**src/rtl/regfile_sb.sv**
```systemverilog
// Multi-port register file: two write ports, two combinational read ports,
// same-cycle bypass, optional zero register and a per-register pending scoreboard.
module regfile_sb #(
    parameter int DATA_W  = 16,
    parameter int ADDR_W  = 4,
    parameter int R0_ZERO = 0,
    parameter int BYPASS  = 1
) (
    input  logic              clk,
    input  logic              reset,
    input  logic              wr0_en,
    input  logic [ADDR_W-1:0] wr0_addr,
    input  logic [DATA_W-1:0] wr0_data,
    input  logic              wr1_en,
    input  logic [ADDR_W-1:0] wr1_addr,
    input  logic [DATA_W-1:0] wr1_data,
    input  logic [ADDR_W-1:0] rd0_addr,
    input  logic [ADDR_W-1:0] rd1_addr,
    output logic [DATA_W-1:0] rd0_data,
    output logic [DATA_W-1:0] rd1_data,
    output logic              rd0_pend,
    output logic              rd1_pend,
    input  logic              claim_en,
    input  logic [ADDR_W-1:0] claim_addr,
    output logic              claim_ok,
    output logic [ADDR_W:0]   pend_cnt
);
    localparam int DEPTH = 2 ** ADDR_W;

    logic [DATA_W-1:0] r_mem [DEPTH];
    logic [DEPTH-1:0]  r_pend;
    logic [DEPTH-1:0]  w_pend_nxt;
    logic [ADDR_W:0]   r_cnt;
    logic [ADDR_W:0]   w_cnt_nxt;
    logic              w_claim_zero;
    logic              w_claim_set;
    logic              w_wr0_ok;
    logic              w_wr1_ok;
    logic              w_dec0;
    logic              w_dec1;

    function automatic logic is_zero(input logic [ADDR_W-1:0] a);
        return (R0_ZERO != 0) && (a == '0);
    endfunction

    function automatic logic wr_hit(input logic [ADDR_W-1:0] a);
        return (wr0_en && (wr0_addr == a)) || (wr1_en && (wr1_addr == a));
    endfunction

    // wr1 is checked last so it takes priority over wr0; zero reg overrides both
    function automatic logic [DATA_W-1:0] rd_val(input logic [ADDR_W-1:0] a);
        logic [DATA_W-1:0] v;
        v = r_mem[a];
        if ((BYPASS != 0) && wr0_en && (wr0_addr == a)) v = wr0_data;
        if ((BYPASS != 0) && wr1_en && (wr1_addr == a)) v = wr1_data;
        if (is_zero(a)) v = '0;
        return v;
    endfunction

    function automatic logic rd_pnd(input logic [ADDR_W-1:0] a);
        return r_pend[a] && !((BYPASS != 0) && wr_hit(a)) && !is_zero(a);
    endfunction

    assign rd0_data = rd_val(rd0_addr);
    assign rd1_data = rd_val(rd1_addr);
    assign rd0_pend = rd_pnd(rd0_addr);
    assign rd1_pend = rd_pnd(rd1_addr);

    assign w_claim_zero = is_zero(claim_addr);
    assign claim_ok     = claim_en && (w_claim_zero || !r_pend[claim_addr]);
    assign w_claim_set  = claim_ok && !w_claim_zero;
    assign w_wr0_ok     = wr0_en && !is_zero(wr0_addr);
    assign w_wr1_ok     = wr1_en && !is_zero(wr1_addr);
    assign pend_cnt     = r_cnt;

    // Same-address double write clears one bit, so only wr1 counts it
    assign w_dec0 = wr0_en && r_pend[wr0_addr]
                  && !(wr1_en && (wr1_addr == wr0_addr))
                  && !(w_claim_set && (claim_addr == wr0_addr));
    assign w_dec1 = wr1_en && r_pend[wr1_addr]
                  && !(w_claim_set && (claim_addr == wr1_addr));

    always_comb begin
        w_pend_nxt = r_pend;
        if (wr0_en) w_pend_nxt[wr0_addr] = 1'b0;
        if (wr1_en) w_pend_nxt[wr1_addr] = 1'b0;
        if (w_claim_set) w_pend_nxt[claim_addr] = 1'b1;
        w_cnt_nxt = r_cnt + (ADDR_W+1)'(w_claim_set)
                  - (ADDR_W+1)'(w_dec0) - (ADDR_W+1)'(w_dec1);
    end

    always_ff @(posedge clk or posedge reset) begin
        if (reset) begin
            for (int i = 0; i < DEPTH; i++) r_mem[i] <= '0;
            r_pend <= '0;
            r_cnt  <= '0;
        end else begin
            if (w_wr0_ok) r_mem[wr0_addr] <= wr0_data;
            if (w_wr1_ok) r_mem[wr1_addr] <= wr1_data;
            r_pend <= w_pend_nxt;
            r_cnt  <= w_cnt_nxt;
        end
    end
endmodule

```
**config.mk**
```make
export PLATFORM = ihp-sg13g2
export DESIGN_NAME = regfile_sb
export DESIGN_NICKNAME = d
export VERILOG_FILES = /design/src/rtl/regfile_sb.sv
export SDC_FILE = /design/constraint.sdc
export NUM_CORES = 1
export LEC_CHECK = 0
export BUFFER_PORTS_ARGS = -buffer_cell sg13g2_buf_2
export CORE_ASPECT_RATIO = 1.25
export CORE_MARGIN = 24
export CORE_UTILIZATION = 50
export CTS_BUF_LIST = sg13g2_buf_4
export DETAILED_ROUTE_END_ITERATION = 6
export PLACE_DENSITY = 0.68
export SYNTH_ARGS = -nofsm -noshare
export SYNTH_HDL_FRONTEND = slang
export SYNTH_SLANG_ARGS = --single-unit
```
**constraint.sdc**
```tcl
create_clock -name clk -period 6.4 [get_ports clk]
set_input_delay 0.96 -clock clk [delete_from_list [all_inputs] [get_ports clk]]
set_output_delay 0.96 -clock clk [all_outputs]
set_load 0.01 [all_outputs]
```
# Word level (Yosys, flattened, before mapping)
# Cells that the tools add are included.
[word_totals]
rom_bits = 0
n_memories = 0
mem_bits_rw = 0
reg_bits = 277
latch_bits = 0
inputBits = 57
[classes]
n_lt_le_gt_ge = 14
reduce_logical = 28
eq_ne = 7
mux = 37
addsub = 3
shift = 0
bitwise = 9
mul = 0
n_div = 0
[ops]
columns = ["op", "n"]
rows = [
  ["256-bit bitwise mux", 2],
  ["256-bit 2-to-1 mux", 2],
  ["16-bit 2-to-1 mux", 13],
  ["16-bit binary-select mux with 4-bit select", 2],
  ["16-bit demux with 4-bit select", 2],
  ["16-bit AND", 2],
  ["16-bit NOT", 2],
  ["4-bit equality test", 7],
  ["4-bit by 5-bit < comparator with 1-bit output (second input constant)", 5],
  ["1-bit binary-select mux with 4-bit select", 5],
  ["5-bit >= comparator (second input constant)", 4],
  ["1-bit logical AND", 20],
  ["4-bit NOT with 5-bit output", 4],
  ["16-bit bitwise OR", 1],
  ["1-bit demux with 4-bit select", 3],
  ["4-bit by 1-bit >= comparator with 1-bit output (second input constant)", 3],
  ["5-bit by 1-bit < comparator with 1-bit output (second input constant)", 2],
  ["5-bit by 1-bit subtractor with 5-bit output", 2],
  ["1-bit 2-to-1 mux", 8],
  ["1-bit logical NOT", 6],
  ["5-bit by 1-bit adder with 5-bit output", 1],
  ["1-bit logical OR", 2],
]

# Longest topological paths before layout
# Gate-level depths: netlist of run 1.
[depth]
word_depth = 11
ltp_mapped = 11

# Least setup slack after synthesis of run 1
# Ideal clock, no wire load.
[synth_timing]
kind = "input -> output"
from = "in rd0_addr[2]"
to = "out rd0_data[12]"
setup_slack_ps = 3409
n_path_buf = 3
arrival_time_ps = 2031
path_stages = 8
cell_sequence = "buf_2 > buf_2 > buf_4 > mux4_1 > mux4_1 > nor2b_1 > a21oi_1 > o21ai_1"
[synth_via]
elab_chain_cells = 6
[synth_lines]
columns = ["item", "line_no", "rtl"]
rows = [
  ["from (decl)", "17", "input logic [ADDR_W-1:0] rd0_addr,"],
  ["4-bit NOT with 5-bit output (implied by the code)", "53", "v = r_mem[a];"],
  ["16-bit binary-select mux with 4-bit select", "53", ""],
  ["16-bit 2-to-1 mux (implied by the code) (2 in a row)", "53", ""],
  ["16-bit 2-to-1 mux", "54", "if ((BYPASS != 0) && wr0_en && (wr0_addr == a)) v = wr0_data;"],
  ["16-bit 2-to-1 mux (*)", "55", "if ((BYPASS != 0) && wr1_en && (wr1_addr == a)) v = wr1_data;"],
  ["to (decl)", "19", "output logic [DATA_W-1:0] rd0_data,"],
]
# Mark *: on every way between the ends. The rest lies on a longest branch, timed or not. The select of a mux whose other input is x is not followed.

# Worst setup path in the final report of run 1
[layout_timing]
from = "in rd1_addr[1]"
to = "out rd1_data[11]"
[layout_via]
elab_chain_cells = 6
[layout_lines]
columns = ["item", "line_no", "rtl"]
rows = [
  ["from (decl)", "18", "input logic [ADDR_W-1:0] rd1_addr,"],
  ["4-bit NOT with 5-bit output (implied by the code)", "53", ""],
  ["16-bit binary-select mux with 4-bit select", "53", ""],
  ["16-bit 2-to-1 mux (implied by the code) (2 in a row)", "53", ""],
  ["16-bit 2-to-1 mux", "54", ""],
  ["16-bit 2-to-1 mux (*)", "55", ""],
  ["to (decl)", "20", "output logic [DATA_W-1:0] rd1_data,"],
]
# Marked as above.

==> flow_summary_export.csv, run 1 <==
group,metric,value,unit
run_status,status,"completed",
route,viasPerCell,7.61,
synth,syn_area,35300,um2
route,drt_pass1_iterations,6,
worst_setup_path,path_cells,"buf_2 > buf_1 > buf_1 > buf_1 > mux4_1 > nand2_1 > a21oi_1 > a21oi_1 > o21ai_1 > mux2_1 > buf_2",
clock_tree,postCtsResizedCells,0,
worst_setup_path,critPathSlowestCell,"buf_1",
flow_run,drv_cap,0,
grt,grt_pass1_wl,133000,um
synth,synth_nets,2203,
clock_tree,clock_sinks,277,
worst_setup_path,rr_startpoint,"r_pend[15]$_DFF_PP0_",
worst_setup_path,crit_path_frequent_cell,"buf_1",
power_and_ir_drop,ir_drop,0.00416,V
worst_setup_path,crit_path_end_kind,"primary output",
timing,final_max_slew_viol_count,0,
clock_tree,clk_pin_slew,40,ps
route,post-route-drc-count,0,
layout,area_delta_synth_final,4.34,%
timing,tightest_slew,824,ps
timing,finalSetupTns,0,ps
synth,ys_seq_elements,277,
clock_tree,h-tree-depth,3,
grt,grt_overflow,0,
timing,skew,7.49,ps
synth,ys_warn_count,1,
worst_setup_path,startpoint,"rd1_addr[1]",
route,wl_metal4,8280,um
route,vias,17900,
layout,diodes,0,
worst_setup_path,critical_path_class,"primary input to primary output",
worst_hold_path,hold_path_startpoint,"pend_cnt[4]$_DFF_PP0_",
layout,final_nets,2386,
timing,slew_headroom,67.1,%
timing,hold_viol_final,0,
worst_setup_path,arrival,3220,ps
timing,finalCritPeriodShare,65.4,%
route,drtIter0Drc,1661,
floorplanning,die-area,98500,um2
grt,grt_use_total,11.9,%
route,wirelength,91700,um
grt,grt_pass1_vias,16600,
worst_setup_path,cpPeakStageDelay,420,ps
synth,yosysSeqAreaShare,38.5,%
clock_tree,ctsHoldBuffers,0,
layout,fin_util,53.2,%
place,dp_hpwl,71300,um
clock_tree,clock_latency,420,ps
synth,synth_cell_type_count,33,
grt,antenna_found_initial,0,
timing,rsz0062_at_grt,"false",
floorplanning,n_tap_cell,0,
clock_tree,cts_made_buffers,56,
timing,drv_fanout,0,
synth,ys.flop_type,"dfrbpq_1",
synth,synth.avg_cell_area,16.4,um2
layout,drive_gt1_share,6.92,%
floorplanning,die_h,345,um
floorplanning,rows,77,
timing,layout_min_cycle_time,4180,ps
clock_tree,cts_tree,"built",
timing,holdWs,281,ps
clock_tree,root_buffer,"buf_4",
grt,grt_max_degree,9,
timing,max_clock_freq,239,MHz
power_and_ir_drop,leakagePower,2210,nW
route,wl_metal3,37600,um
route,final_antenna_net_count,0,
worst_hold_path,hold_class,"flip-flop to flip-flop",
floorplanning,core,69200,um2
place,place_area,35800,um2
worst_setup_path,critPathRequiredTime,5440,ps
route,drt-metal2-wl,45600,um
worst_setup_path,critPathMaxFanout,8,
route,wl_per_cell,38.9,um
floorplanning,initial_utilization,51.0,%
place,io_buffers,96,
power_and_ir_drop,p_per_area,138,nW/um2
place,gp_congestion,0.511,
worst_setup_path,startpoint_type,"primary input",
floorplanning,ioPinCount,97,
floorplanning,die_w,286,um
synth,syn_inst,2146,
clock_tree,postCtsSetupBuffers,0,
timing,setup_viol,0,
clock_tree,clk_path_buf_depth,3,
layout,fin_area,36800,um2
-- cell type report --
cell class / instances / area, um2
clock buffer: 57 / 827
clock inverter: 28 / 169
fill: 3831 / 32300
inverter: 7 / 67.1
timing repair buffer: 427 / 3270
multi-input combinational: 1560 / 18900
sequential: 277 / 13600
-- stage by stage --
stage	worst slack, ps	std cells	power, W
floorplan	557	2146	0.00398
finish	2220	2356	0.00507
global placement	2260	2271	0.00424
CTS	2230	2356	0.00504
detailed placement	2230	2271	0.00427
global route	2090	2356	0.00525
-- flip-flops by register name, summed over array words and instances (netlist names) --
signal,cells
r_pend,16
pend_cnt,5
r_mem,256
-- critical path: cells and delay by family --
family / cells / cell delay, ps
AOI/OAI and AO/OA: 3 / 260
buffers and inverters: 5 / 1430
muxes: 2 / 520
and+or+nand+nor: 1 / 50
-- cell families (layout without fill, tap and decap cells) --
logic type / after synthesis / count (layout) / share of synthesized area, %
buffers and inverters: 309 / 519 / 7.95
xor gates and xnor gates: 26 / 26 / 1.07
muxes: 195 / 195 / 19.7
DFF: 277 / 277 / 38.5
AOI/OAI and AO/OA: 623 / 623 / 16.1
and+or+nand+nor: 716 / 716 / 16.7
-- report_power, final --
group,internal (W),total (W),switching (W)
sequential,0.00285,0.00310,0.000244
clock,0.000344,0.000793,0.000447
combinational,0.000649,0.00118,0.000532
-- path summary, 6_finish.rpt --
path	cells after the start	slack (ps)	to
hold / removal	1	280	pend_cnt[4]$_DFF_PP0_
min in group asynchronous	3	950	r_mem[170]$_DFF_PP0_
hold reg to reg	1	280	pend_cnt[4]$_DFF_PP0_
setup / recovery	11	2220	rd1_data[11]
max in group asynchronous	8	4000	r_mem[217]$_DFF_PP0_
setup reg to reg	9	4580	pend_cnt[1]$_DFF_PP0_
-- cells in the mapped netlist, types with 8 or more instances --
cell type	n	area [um2]
a21oi_1	302	2740
buf_1	177	1280
buf_2	99	898
buf_4	16	232
dfrbpq_1	277	13600
mux2_1	24	435
mux4_1	171	6520
nand2_1	320	2320
nand2b_1	22	200
nand3_1	8	72.6
nor2_1	42	305
nor2b_1	285	2590
nor3_1	14	127
o21ai_1	309	2800
xnor2_1	13	189
xor2_1	13	189
-- layer usage --
layer | part of all wire (%) | up-vias | global-route usage (%)
Metal5 | 0.16 | - | 0
Metal4 | 9.0 | 16 | 0.934
Metal3 | 41 | 921 | 17.3
Metal2 | 50 | 8731 | 30.9
Metal1 | - | 8259 | -
-- cells in the final DEF (no fill, tap or decap), types with 5 or more instances in the layout --
cell type	netlist	final
inv_1	6	29
nand2b_1	22	22
nor2_1	42	42
buf_1	177	330
a22oi_1	6	6
buf_4	16	57
mux4_1	171	171
mux2_1	24	24
nor2b_1	285	285
a21oi_1	302	302
and2_1	5	5
nor3_1	14	14
nand3_1	8	8
xnor2_1	13	13
xor2_1	13	13
nand2_1	320	320
o21ai_1	309	309
dfrbpq_1	277	277
buf_2	99	97
Note: power is estimated with default switching activity, not from simulation.
==> inputs of run 2 (changes only) <==
==> constraint.sdc (replaced) <==
create_clock -name clk -period 4.25 [get_ports clk]
set_input_delay 0.6375 -clock clk [delete_from_list [all_inputs] [get_ports clk]]
set_output_delay 0.6375 -clock clk [all_outputs]
set_load 0.01 [all_outputs]
==> run 2 against run 1 <==
Effect of this change: critical path depth unchanged; critical endpoint is now rd1_data[7]; sequential share of layout area decreased by 0.25 points; first-iteration DRC count decreased by 8.9%; sequential power increased by 50%; combinational power increased by 50%; power increased by 52%; die area unchanged; sequential cell count unchanged; hold slack improved by 8.0 ps; utilization increased by 0.36 points; highest routed layer unchanged.
==> flow_summary_export.csv, run 2 (synthesis gave the netlist of run 1 again) <==
group,metric,value,unit
grt,antenna_found_initial,0,
grt,grt_use_total,11.7,%
route,final_antenna_net_count,0,
timing,setup_viol,0,
clock_tree,clock_sinks,277,
power_and_ir_drop,ir_drop,0.00295,V
place,dp_hpwl,69600,um
worst_setup_path,critPathMaxFanout,8,
layout,mostFrequentLayoutCells,"333 x buf_1, 320 x nand2_1, 309 x o21ai_1",
clock_tree,h-tree-depth,3,
place,place_area,35900,um2
timing,skew,20.7,ps
flow_run,drv_cap,0,
route,wirelength,89800,um
floorplanning,die_h,345,um
layout,largest_reg_flops,256,
clock_tree,cts_tree,"built",
floorplanning,die_w,286,um
place,gp_congestion,0.495,
timing,max_clock_freq,296,MHz
timing,rsz0062_at_grt,"false",
layout,final_nets,2397,
floorplanning,ioPinCount,97,
layout,drive_gt1_share,7.77,%
grt,grt_pass1_wl,132000,um
grt,busiest_layer,"Metal2",
worst_setup_path,cpPeakStageDelay,350,ps
worst_setup_path,rr_startpoint,"r_pend[15]$_DFF_PP0_",
power_and_ir_drop,p_per_area,208,nW/um2
layout,diodes,0,
layout,area_delta_synth_final,5.04,%
layout,regMostFlops,"r_mem",
worst_setup_path,critPathSlowestCell,"buf_1",
worst_setup_path,endpoint,"rd1_data[7]",
layout,final_common_cell,"buf_1",
layout,fin_area,37100,um2
timing,slew_headroom,56.5,%
route,vias,17700,
clock_tree,postCtsResizedCells,0,
worst_setup_path,r2r_cells,9,
clock_tree,cts_made_buffers,58,
power_and_ir_drop,leakagePower,2190,nW
run_status,status,"completed",
timing,hold_viol_final,0,
timing,holdWs,289,ps
worst_setup_path,rr_endpoint,"pend_cnt[1]$_DFF_PP0_",
floorplanning,rows,77,
floorplanning,initial_utilization,51.0,%
grt,gr-usage-metal4,0.524,%
worst_setup_path,regToRegSetupSlack,2450,ps
floorplanning,die-area,98500,um2
clock_tree,clk_pin_slew,50,ps
clock_tree,ctsHoldBuffers,0,
worst_setup_path,crit_buf_inv,6,
worst_setup_path,arrival,2740,ps
timing,finalSetupTns,0,ps
worst_setup_path,startpoint,"rd1_addr[2]",
worst_setup_path,startpoint_type,"primary input",
power_and_ir_drop,power.total,0.00771,W
route,drt_pass1_iterations,5,
timing,drv_fanout,0,
worst_setup_path,crit_path_frequent_cell,"buf_1",
grt,use_metal3,17.0,%
grt,gr-usage-metal2,30.8,%
route,drtIter0Drc,1514,
grt,grt_max_degree,9,
timing,layout_min_cycle_time,3380,ps
clock_tree,root_buffer,"buf_4",
route,post-route-drc-count,0,
route,viasPerCell,7.43,
clock_tree,clk_path_buf_depth,3,
worst_setup_path,path_cells,"buf_2 > buf_1 > buf_1 > buf_1 > buf_1 > mux4_1 > mux4_1 > nor2b_1 > a21oi_1 > o21ai_1 > buf_2",
timing,tightest_slew,1090,ps
clock_tree,postCtsSetupBuffers,0,
timing,finalCritPeriodShare,79.5,%
worst_setup_path,crit_family,"buffers and inverters",
worst_setup_path,crit_path_end_kind,"primary output",
floorplanning,n_tap_cell,0,
worst_hold_path,hold_class,"flip-flop to flip-flop",
worst_setup_path,crit_cells,11,
worst_hold_path,hold_path_startpoint,"pend_cnt[4]$_DFF_PP0_",
clock_tree,clock_latency,450,ps
floorplanning,core,69200,um2
worst_setup_path,critical_path_class,"primary input to primary output",
worst_setup_path,critPathRequiredTime,3610,ps
place,io_buffers,96,
route,wl_per_cell,37.7,um
grt,grt_pass1_vias,16800,
timing,final_max_slew_viol_count,0,
grt,grt_overflow,0,
## run 2: cell count changes in the layout (fill, tap and decap cells not counted)
cell | previous run | this run
buf_2 | 97 | 102
buf_4 | 57 | 66
inv_2 | 3 | 12
buf_1 | 330 | 333
inv_4 | 2 | 1
inv_1 | 29 | 28
## run 2: through the flow
| stage | setup slack [ps] | std cells | utilization (%) |
|---|---|---|---|
| floorplan | 1040 | 2146 | - |
| global placement | 950 | 2280 | 51.9 |
| detailed placement | 902 | 2280 | 51.9 |
| global route | 731 | 2380 | 53.6 |
| CTS | 888 | 2380 | 53.6 |
| finish | 871 | 2380 | 53.6 |
## run 2: area by class of cell
class                      instances  area, um2
sequential                       277      13600
timing repair buffer             436       3360
clock inverter                    35        216
fill                            3822      32100
inverter                           7       68.9
clock buffer                      65        943
multi-input combinational       1560      18900
## run 2: worst min path at each step
stage / end / slack [ps] / cells after the start
floorplan: pend_cnt[4]$_DFF_PP0_ / 290 / 1
global placement: pend_cnt[4]$_DFF_PP0_ / 270 / 1
detailed placement: pend_cnt[4]$_DFF_PP0_ / 280 / 1
CTS: pend_cnt[4]$_DFF_PP0_ / 290 / 1
global route: pend_cnt[4]$_DFF_PP0_ / 300 / 1
finish: pend_cnt[4]$_DFF_PP0_ / 290 / 1
## run 2: worst reg2reg max path: cells and delay by family, from the launching register on
family                 cells  stage delay [ps]
buffers and inverters      2              200
XOR/XNOR                   1              110
AO/OA/AOI/OAI              3              520
AND/OR/NAND/NOR            2              370
flip-flops                 1              260
multiplexers               1              230
## run 2: layer usage
layer | routed length, um | part of all wire, %
Metal2 | 45100 | 50
Metal3 | 36800 | 41
Metal4 | 7620 | 8.5
Metal5 | 274 | 0.31
## run 2: power by group
part | switching (W) | total, W | internal, W
combinational | 0.000792 | 0.00177 | 0.000979
sequential | 0.000346 | 0.00464 | 0.00429
clock | 0.000707 | 0.00130 | 0.000591
total | 0.00184 | 0.00771 | 0.00586
